==> src/rtl/selfcomp_divergence_monitor.sv <==
`default_nettype none
// ============================================================================
// Module      : selfcomp_divergence_monitor
// Description : Sequencer and checker for two-copy self-composition BMC
//               harnesses. Drives the shared core reset, emits a one-cycle
//               state-equality sync strobe, then compares NCH observation
//               channels between copy A and copy B inside a check window.
//               Records sticky per-channel divergence, the first divergent
//               channel/cycle and a final done/pass verdict.
// Revision    : 1.0 - initial release
// ----------------------------------------------------------------------------
// Ports
//   clk          in   1        rising-edge clock
//   reset        in   1        synchronous active-high reset
//   mode         in   1        0 = valid-gated compare, 1 = strict compare
//   ch_mask      in   NCH      per-channel check enable
//   ch_valid_a   in   NCH      per-channel valid, copy A
//   ch_data_a    in   NCH*W    channel i at [i*W +: W], copy A
//   ch_valid_b   in   NCH      per-channel valid, copy B
//   ch_data_b    in   NCH*W    channel i at [i*W +: W], copy B
//   core_reset   out  1        reset to both core copies
//   sync_pulse   out  1        single-cycle state-equality strobe
//   check_en     out  1        high inside the check window
//   diverge_now  out  1        combinational masked divergence this cycle
//   diverge      out  1        sticky divergence flag
//   div_vec      out  NCH      sticky per-channel divergence
//   first_chan   out  FC_W     lowest channel of the first divergence
//   first_cycle  out  CNT_W    cycle count of the first divergence
//   done         out  1        check window has elapsed
//   pass         out  1        done and no divergence
// ============================================================================
module selfcomp_divergence_monitor #(
    parameter int NCH          = 4,
    parameter int W            = 32,
    parameter int RESET_CYCLES = 2,
    parameter int CHECK_START  = 4,
    parameter int CHECK_END    = 12,
    parameter int CNT_W        = 8
) (
    input  logic                                      clk,
    input  logic                                      reset,
    input  logic                                      mode,
    input  logic [NCH-1:0]                            ch_mask,
    input  logic [NCH-1:0]                            ch_valid_a,
    input  logic [NCH*W-1:0]                          ch_data_a,
    input  logic [NCH-1:0]                            ch_valid_b,
    input  logic [NCH*W-1:0]                          ch_data_b,
    output logic                                      core_reset,
    output logic                                      sync_pulse,
    output logic                                      check_en,
    output logic                                      diverge_now,
    output logic                                      diverge,
    output logic [NCH-1:0]                            div_vec,
    output logic [((NCH > 1) ? $clog2(NCH) : 1)-1:0]  first_chan,
    output logic [CNT_W-1:0]                          first_cycle,
    output logic                                      done,
    output logic                                      pass
);

    localparam int c_FC_W = (NCH > 1) ? $clog2(NCH) : 1;

    localparam logic [2:0] c_ST_RST   = 3'd0;
    localparam logic [2:0] c_ST_SYNC  = 3'd1;
    localparam logic [2:0] c_ST_RUN   = 3'd2;
    localparam logic [2:0] c_ST_CHECK = 3'd3;
    localparam logic [2:0] c_ST_DONE  = 3'd4;

    // Counter values at which the FSM leaves its current state.
    localparam logic [CNT_W-1:0] c_RST_LAST  = CNT_W'(RESET_CYCLES - 1);
    localparam logic [CNT_W-1:0] c_CHK_PRE   = CNT_W'(CHECK_START - 1);
    localparam logic [CNT_W-1:0] c_CHK_LAST  = CNT_W'(CHECK_END);

    logic [2:0]        r_state;
    logic [2:0]        w_state_nxt;
    logic [CNT_W-1:0]  r_cyc;
    logic              r_diverge;
    logic [NCH-1:0]    r_div_vec;
    logic [c_FC_W-1:0] r_first_chan;
    logic [CNT_W-1:0]  r_first_cycle;

    logic [NCH-1:0]    w_d;
    logic [NCH-1:0]    w_m;
    logic              w_any;
    logic [c_FC_W-1:0] w_low;
    logic              w_check_en;

    // ------------------------------------------------------------------
    // Sequencing FSM
    // ------------------------------------------------------------------
    always_comb begin
        w_state_nxt = r_state;
        case (r_state)
            c_ST_RST: begin
                if (r_cyc == c_RST_LAST) w_state_nxt = c_ST_SYNC;
            end
            c_ST_SYNC: begin
                // With no gap between sync and the window, go straight to CHECK.
                if (r_cyc == c_CHK_PRE) w_state_nxt = c_ST_CHECK;
                else                    w_state_nxt = c_ST_RUN;
            end
            c_ST_RUN: begin
                if (r_cyc == c_CHK_PRE) w_state_nxt = c_ST_CHECK;
            end
            c_ST_CHECK: begin
                if (r_cyc == c_CHK_LAST) w_state_nxt = c_ST_DONE;
            end
            c_ST_DONE: begin
                w_state_nxt = c_ST_DONE;
            end
            default: begin
                w_state_nxt = c_ST_RST;
            end
        endcase
    end

    always_ff @(posedge clk) begin
        if (reset) begin
            r_state <= c_ST_RST;
            r_cyc   <= '0;
        end else begin
            r_state <= w_state_nxt;
            // Counter freezes in DONE; the window bound keeps it from wrapping.
            if (r_state != c_ST_DONE) r_cyc <= r_cyc + CNT_W'(1);
        end
    end

    // ------------------------------------------------------------------
    // Per-channel divergence
    // ------------------------------------------------------------------
    generate
        for (genvar gi = 0; gi < NCH; gi++) begin : g_ch
            logic         w_va;
            logic         w_vb;
            logic         w_ne;
            assign w_va = ch_valid_a[gi];
            assign w_vb = ch_valid_b[gi];
            assign w_ne = (ch_data_a[gi*W +: W] != ch_data_b[gi*W +: W]);
            // Valid-gated mode ignores data when both copies are idle.
            assign w_d[gi] = mode ? ((w_va ^ w_vb) | w_ne)
                                  : ((w_va ^ w_vb) | (w_va & w_vb & w_ne));
        end
    endgenerate

    assign w_m   = w_d & ch_mask;
    assign w_any = |w_m;

    // Lowest set index: scan downward so the last hit wins.
    always_comb begin
        w_low = '0;
        for (int i = NCH - 1; i >= 0; i--) begin
            if (w_m[i]) w_low = i[c_FC_W-1:0];
        end
    end

    // ------------------------------------------------------------------
    // Capture
    // ------------------------------------------------------------------
    assign w_check_en = (r_state == c_ST_CHECK);

    always_ff @(posedge clk) begin
        if (reset) begin
            r_diverge     <= 1'b0;
            r_div_vec     <= '0;
            r_first_chan  <= '0;
            r_first_cycle <= '0;
        end else if (w_check_en) begin
            r_div_vec <= r_div_vec | w_m;
            if (!r_diverge && w_any) begin
                r_diverge     <= 1'b1;
                r_first_chan  <= w_low;
                r_first_cycle <= r_cyc;
            end
        end
    end

    // ------------------------------------------------------------------
    // Outputs
    // ------------------------------------------------------------------
    assign core_reset  = reset | (r_state == c_ST_RST);
    assign sync_pulse  = (r_state == c_ST_SYNC);
    assign check_en    = w_check_en;
    assign diverge_now = w_check_en & w_any;
    assign diverge     = r_diverge;
    assign div_vec     = r_div_vec;
    assign first_chan  = r_first_chan;
    assign first_cycle = r_first_cycle;
    assign done        = (r_state == c_ST_DONE);
    // diverge and done rise on the same edge, so pass cannot glitch high.
    assign pass        = (r_state == c_ST_DONE) & ~r_diverge;

endmodule
`default_nettype wire

==> config.mk <==
export PLATFORM = ihp-sg13g2
export DESIGN_NAME = selfcomp_divergence_monitor
export DESIGN_NICKNAME = d
export VERILOG_FILES = /design/src/rtl/selfcomp_divergence_monitor.sv
export SDC_FILE = /design/constraint.sdc
export NUM_CORES = 1
export LEC_CHECK = 0
export BUFFER_PORTS_ARGS = -buffer_cell sg13g2_buf_2
export CORE_ASPECT_RATIO = 0.6
export CORE_UTILIZATION = 25
export DETAILED_ROUTE_END_ITERATION = 10
export GPL_TIMING_DRIVEN = 1
export PLACE_DENSITY_LB_ADDON = 0.25
export SYNTH_ARGS = -nofsm -noshare
export SYNTH_HDL_FRONTEND = slang
export SYNTH_SLANG_ARGS = --single-unit
==> constraint.sdc <==
create_clock -name clk -period 2.2 [get_ports clk]
set_input_delay 0.33 -clock clk [delete_from_list [all_inputs] [get_ports clk]]
set_output_delay 0.33 -clock clk [all_outputs]
set_load 0.02 [all_outputs]
Word-level counts from Yosys, hierarchy flattened
Index checks and enable logic that the tools add are counted.
{"block": "totals", "regBits": 26, "out_inout_bits": 21, "wordCells": 67}
{"block": "classes", "n_addsub": 1, "n_eq_ne": 15, "mux": 13, "bitwise": 26, "n_reduce_logical": 6}
{"operator": "$ne 32x32->1", "count": 4}
{"operator": "$pmux 3 s5", "count": 1}
{"operator": "$and 1x1->1", "count": 10}
{"operator": "$mux 3", "count": 3}
{"operator": "$or 1x1->1", "count": 9}
{"operator": "$add 8x1->8 const B", "count": 1}
{"operator": "$eq 8x1->1 const B", "count": 1}
{"operator": "$eq 8x2->1 const B", "count": 1}
{"operator": "$eq 8x4->1 const B", "count": 1}
{"operator": "$mux 2", "count": 4}
{"operator": "$eq 3x2->1 const B", "count": 2}
{"operator": "$mux 1", "count": 5}
{"operator": "$and 4x4->4", "count": 1}
{"operator": "$ne 2x2->1 const B", "count": 2}
{"operator": "$or 4x4->4", "count": 1}
{"operator": "$reduce_or 4->1", "count": 1}
{"operator": "$xor 1x1->1", "count": 4}
{"operator": "$eq 3x1->1 const B", "count": 1}
{"operator": "$eq 3x3->1 const B", "count": 1}
{"operator": "$logic_not 3->1", "count": 1}
{"operator": "$ne 3x3->1 const B", "count": 1}
{"operator": "$reduce_and 3->1", "count": 1}
{"operator": "$ne 2x1->1 const B", "count": 1}
{"operator": "$reduce_and 2->1", "count": 1}
{"operator": "other kinds (3)", "count": 3}

Logic depth before layout (Yosys ltp)
{"block": "depth", "ltp_word": 9, "depth_mapped": 9}

Worst setup path before layout
OpenSTA, ideal clock, no wires.
{"block": "synth_timing", "path_kind": "in2out", "startpoint": "input ch_data_a[33]", "endpoint": "output diverge_now", "arrival_time_ns": 1.372, "path_slack_ns": 0.498, "cell_stages": 7, "path_cell_list": "xor2_1 -> nor4_1 -> nand4_1 -> nor3_1 -> a221oi_1 -> nor4_2 -> nor2_1"}
{"block": "synth_via", "elab_chain_len": 7, "elab_cells_between_ends": 8, "cone_classes": "eq/ne: 1; mux: 1; bitwise: 5; reduce/logical: 1"}
{"item": "start, declared", "line_no": "45", "rtl": "input logic [NCH*W-1:0] ch_data_a,"}
{"item": "$ne 32x32->1 (*)", "line_no": "137", "rtl": "assign w_ne = (ch_data_a[gi*W +: W] != ch_data_b[gi*W +: W]);"}
{"item": "$and 1x1->1", "line_no": "140", "rtl": ": ((w_va ^ w_vb) | (w_va & w_vb & w_ne));"}
{"item": "$or 1x1->1", "line_no": "140"}
{"item": "$mux 1 (*)", "line_no": "139", "rtl": "assign w_d[gi] = mode ? ((w_va ^ w_vb) | w_ne)"}
{"item": "$and 4x4->4 (*)", "line_no": "144", "rtl": "assign w_m = w_d & ch_mask;"}
{"item": "$reduce_or 4->1 (*)", "line_no": "145", "rtl": "assign w_any = |w_m;"}
{"item": "$and 1x1->1 (*)", "line_no": "182", "rtl": "assign diverge_now = w_check_en & w_any;"}
{"item": "end, declared", "line_no": "51", "rtl": "output logic diverge_now,"}
Every way passes the cells marked *; elsewhere a longest branch is shown, timed or not.

Worst setup path after layout
{"block": "layout_timing", "startpoint": "input ch_data_a[53]", "endpoint": "output diverge_now"}
Same word-level chain as after synthesis.

==> impl_metrics.ini <==
[floorplanning]
rows = 28
die_w_um = 215
n_tap_cell = 0
die_h_um = 143
die_area_mm2 = 0.0308
start_util = 0.256
core_area_mm2 = 0.0190
io_pins = 292

[critical_path]
path_depth = 9
path_delay_family = simple AND/OR/NAND/NOR gates
r2r_cells = 5
worstPathArrival_ns = 1.71
path_buf_inv = 2
reg2reg_to = first_cycle[7]$_SDFFE_PP0P_
cpPeakStageDelay_ns = 0.26
cp_max_fo = 4
crit_type = input port to output port
end_kind = output port
startpoint_type = input port
rrSetupSlack_ns = 0.79
cp.required_ns = 1.87
cpMostUsedCell = buf_2
crit-reg2reg-launch = r_state[0]$_SDFFE_PP0P_
cp-endpoint = diverge_now
slowest_stage = nor4_2
cp-startpoint = ch_data_a[53]
crit_path_cell_trace = buf_2, xor2_1, nor4_1, nand4_1, nor3_1, a221oi_1, nor4_2, nor2_1, buf_2

[global_route]
grt_overflow = 0
grt.total_usage = 0.0769
grt_pass1_vias = 3552
grt_max_degree = 9
grt_pass1_wl_um = 26100
antenna_found_initial = 0

[routing]
wl_um = 18400
wl_metal3_um = 8410
dr.pass1.iters = 4
remaining_drc_errors = 0
drtAntennaViolNets = 0
drt-vias-per-instance = 4.91
vias = 3180
metal2Wirelength_um = 9780
post_drt_wl_per_cell_um = 28.4
drtIter0Drc = 159
dr_wl_metal4_um = 208

[placed_design]
hpwl_um = 17000
postPlaceCellArea_mm2 = 0.00765
globalplace.congestion = 0.634
dpl_worst_slack_ns = 0.161
io_buffers = 291

[job]
cap_violations = 0

[layout]
antennaDiodeCount = 0
area_growth_pct = 59.9
nets = 918
final_area_mm2 = 0.00778
final_util = 0.409
drive_gt1_frac = 0.461
fillers = 1216

[clock_tree]
cts-htree-levels = 2
clock_sinks = 26
cts_tree = done
cts_inserted_buffers = 5
cts.path.max_buffers = 2
clk_latency_ns = 0.14
cts_hold_buf = 0
cts_setup_buffers = 0
cts_resized = 0
clk_pin_slew_ns = 0.03
clockRootBuffer = buf_8

[timing]
max_freq_mhz = 490
setup_ws_ns = 0.158
timing.setup.tns_ns = 0
tightest_slew_ns = 0.308
slew_headroom = 0.877
drv_fanout = 0
slew_violations = 0
min_period_ns = 2.04
finalSetupViolations = 0
rsz0062_at_grt = no
hold_viol = 0
worst_clock_skew_ns = 0.00249
fin_crit_sh = 0.928

[power]
powerDensity_mw_per_mm2 = 171
irDropWorstVdd_mv = 1.98
p_leak_nw = 746
total_power_mw = 1.33

[worst_hold_path]
hold_class = flop to flop

[synth]
synth-seq-area-share = 0.262
syn_inst = 327
synth_area_mm2 = 0.00486
synth_area_leaders = xor2_1 40%, dfrbpq_1 26%, nor4_1 7.6%
synth.distinct_cells = 27
syn_area_per_cell_um2 = 14.9
ys_warn_count = 1
post-synth-top-area-cell = xor2_1
ys_seq_elements = 26
yosysTopAreaCellShare = 0.397

[outcome]
status = finished, final reports clean
## worst min-delay path, cell delays in order (launching register included)
cell and delay (ns):
dfrbpq_1 0.17, a21oi_1 0.04, nor2_1 0.03
## worst min path at each step
stage | cells past startpoint | end | start
global placement | 2 | div_vec[1]$_SDFFE_PP0P_ | div_vec[1]$_SDFFE_PP0P_
CTS | 2 | div_vec[2]$_SDFFE_PP0P_ | div_vec[2]$_SDFFE_PP0P_
detailed placement | 2 | div_vec[2]$_SDFFE_PP0P_ | div_vec[2]$_SDFFE_PP0P_
global route | 2 | div_vec[0]$_SDFFE_PP0P_ | div_vec[0]$_SDFFE_PP0P_
finish | 2 | div_vec[0]$_SDFFE_PP0P_ | div_vec[0]$_SDFFE_PP0P_
floorplan | 1 | r_state[0]$_SDFFE_PP0P_ | r_state[2]$_SDFFE_PP0P_
## state kept, by name, indices dropped and copies added, names as in the netlist
name         cells
first_cycle      8
r_cyc            8
div_vec          4
r_state          3
first_chan       2
diverge          1
## area by class of cell
cell class	count	area, µm²	share of cell area
repair buffers	297	2680	0.345
clock inverters	2	10.9	0.00140
multi-input cells	278	3430	0.441
inverters	13	70.8	0.00910
clock buffers	5	118	0.0152
flip-flops and latches	26	1270	0.164
tie cells	26	189	0.0243
## logic make-up (layout without fill, tap and decap cells)
group           Yosys count  after routing  synth area share
buf+inv                  22            317            0.0313
mux                       8              8            0.0298
simple gates            113            113             0.222
xor+xnor                137            137             0.409
compound gates           20             20            0.0451
flops                    26             26             0.262
other cells               1             26           0.00149
## per-layer routing
layer	vias to the layer above	global-route usage	share of wire
Metal4	0	0.00192	0.011
Metal5	-	0	0
Metal1	1744	-	-
Metal2	1409	0.188	0.53
Metal3	27	0.125	0.46
## power by group
part | total, mW | internal (mW) | switching [mW]
clock network | 0.288 | 0.171 | 0.117
logic | 0.378 | 0.229 | 0.149
registers | 0.664 | 0.654 | 0.0101
## cell usage after synthesis
cell type and number:
xor2_1 133, nor4_1 34, dfrbpq_1 26, nor2_1 24
nor2b_1 20, inv_1 13, nand4_1 9, buf_1 8
mux2_1 8, nand2_1 8, a21oi_1 6, a221oi_1 6
nor3_1 6, o21ai_1 6, xnor2_1 4, and3_1 3
nand2b_1 2, or2_1 2, a21o_1 1, a22oi_1 1
and2_1 1, and4_1 1, buf_8 1, nand3_1 1
nor2b_2 1, nor4_2 1, tiehi 1
## layout by cell type, fill, tap and decap left out
cell type / n
buf_2: 291
xor2_1: 133
nor4_1: 34
dfrbpq_1: 26
tiehi: 26
nor2_1: 24
nor2b_1: 20
inv_1: 15
nand4_1: 9
nand2_1: 8
mux2_1: 8
nor3_1: 6
o21ai_1: 6
a221oi_1: 6
a21oi_1: 6
buf_1: 6
buf_8: 5
xnor2_1: 4
and3_1: 3
or2_1: 2
nand2b_1: 2
nor4_2: 1
nor2b_2: 1
and2_1: 1
and4_1: 1
nand3_1: 1
a22oi_1: 1
a21o_1: 1
## metrics by stage
step,hold slack (ns),std cells
detailed placement,0.279,640
floorplan,0.275,352
CTS,0.287,647
finish,0.282,647
global placement,0.271,640
global route,0.312,647
(Power assumes the default switching activity.)
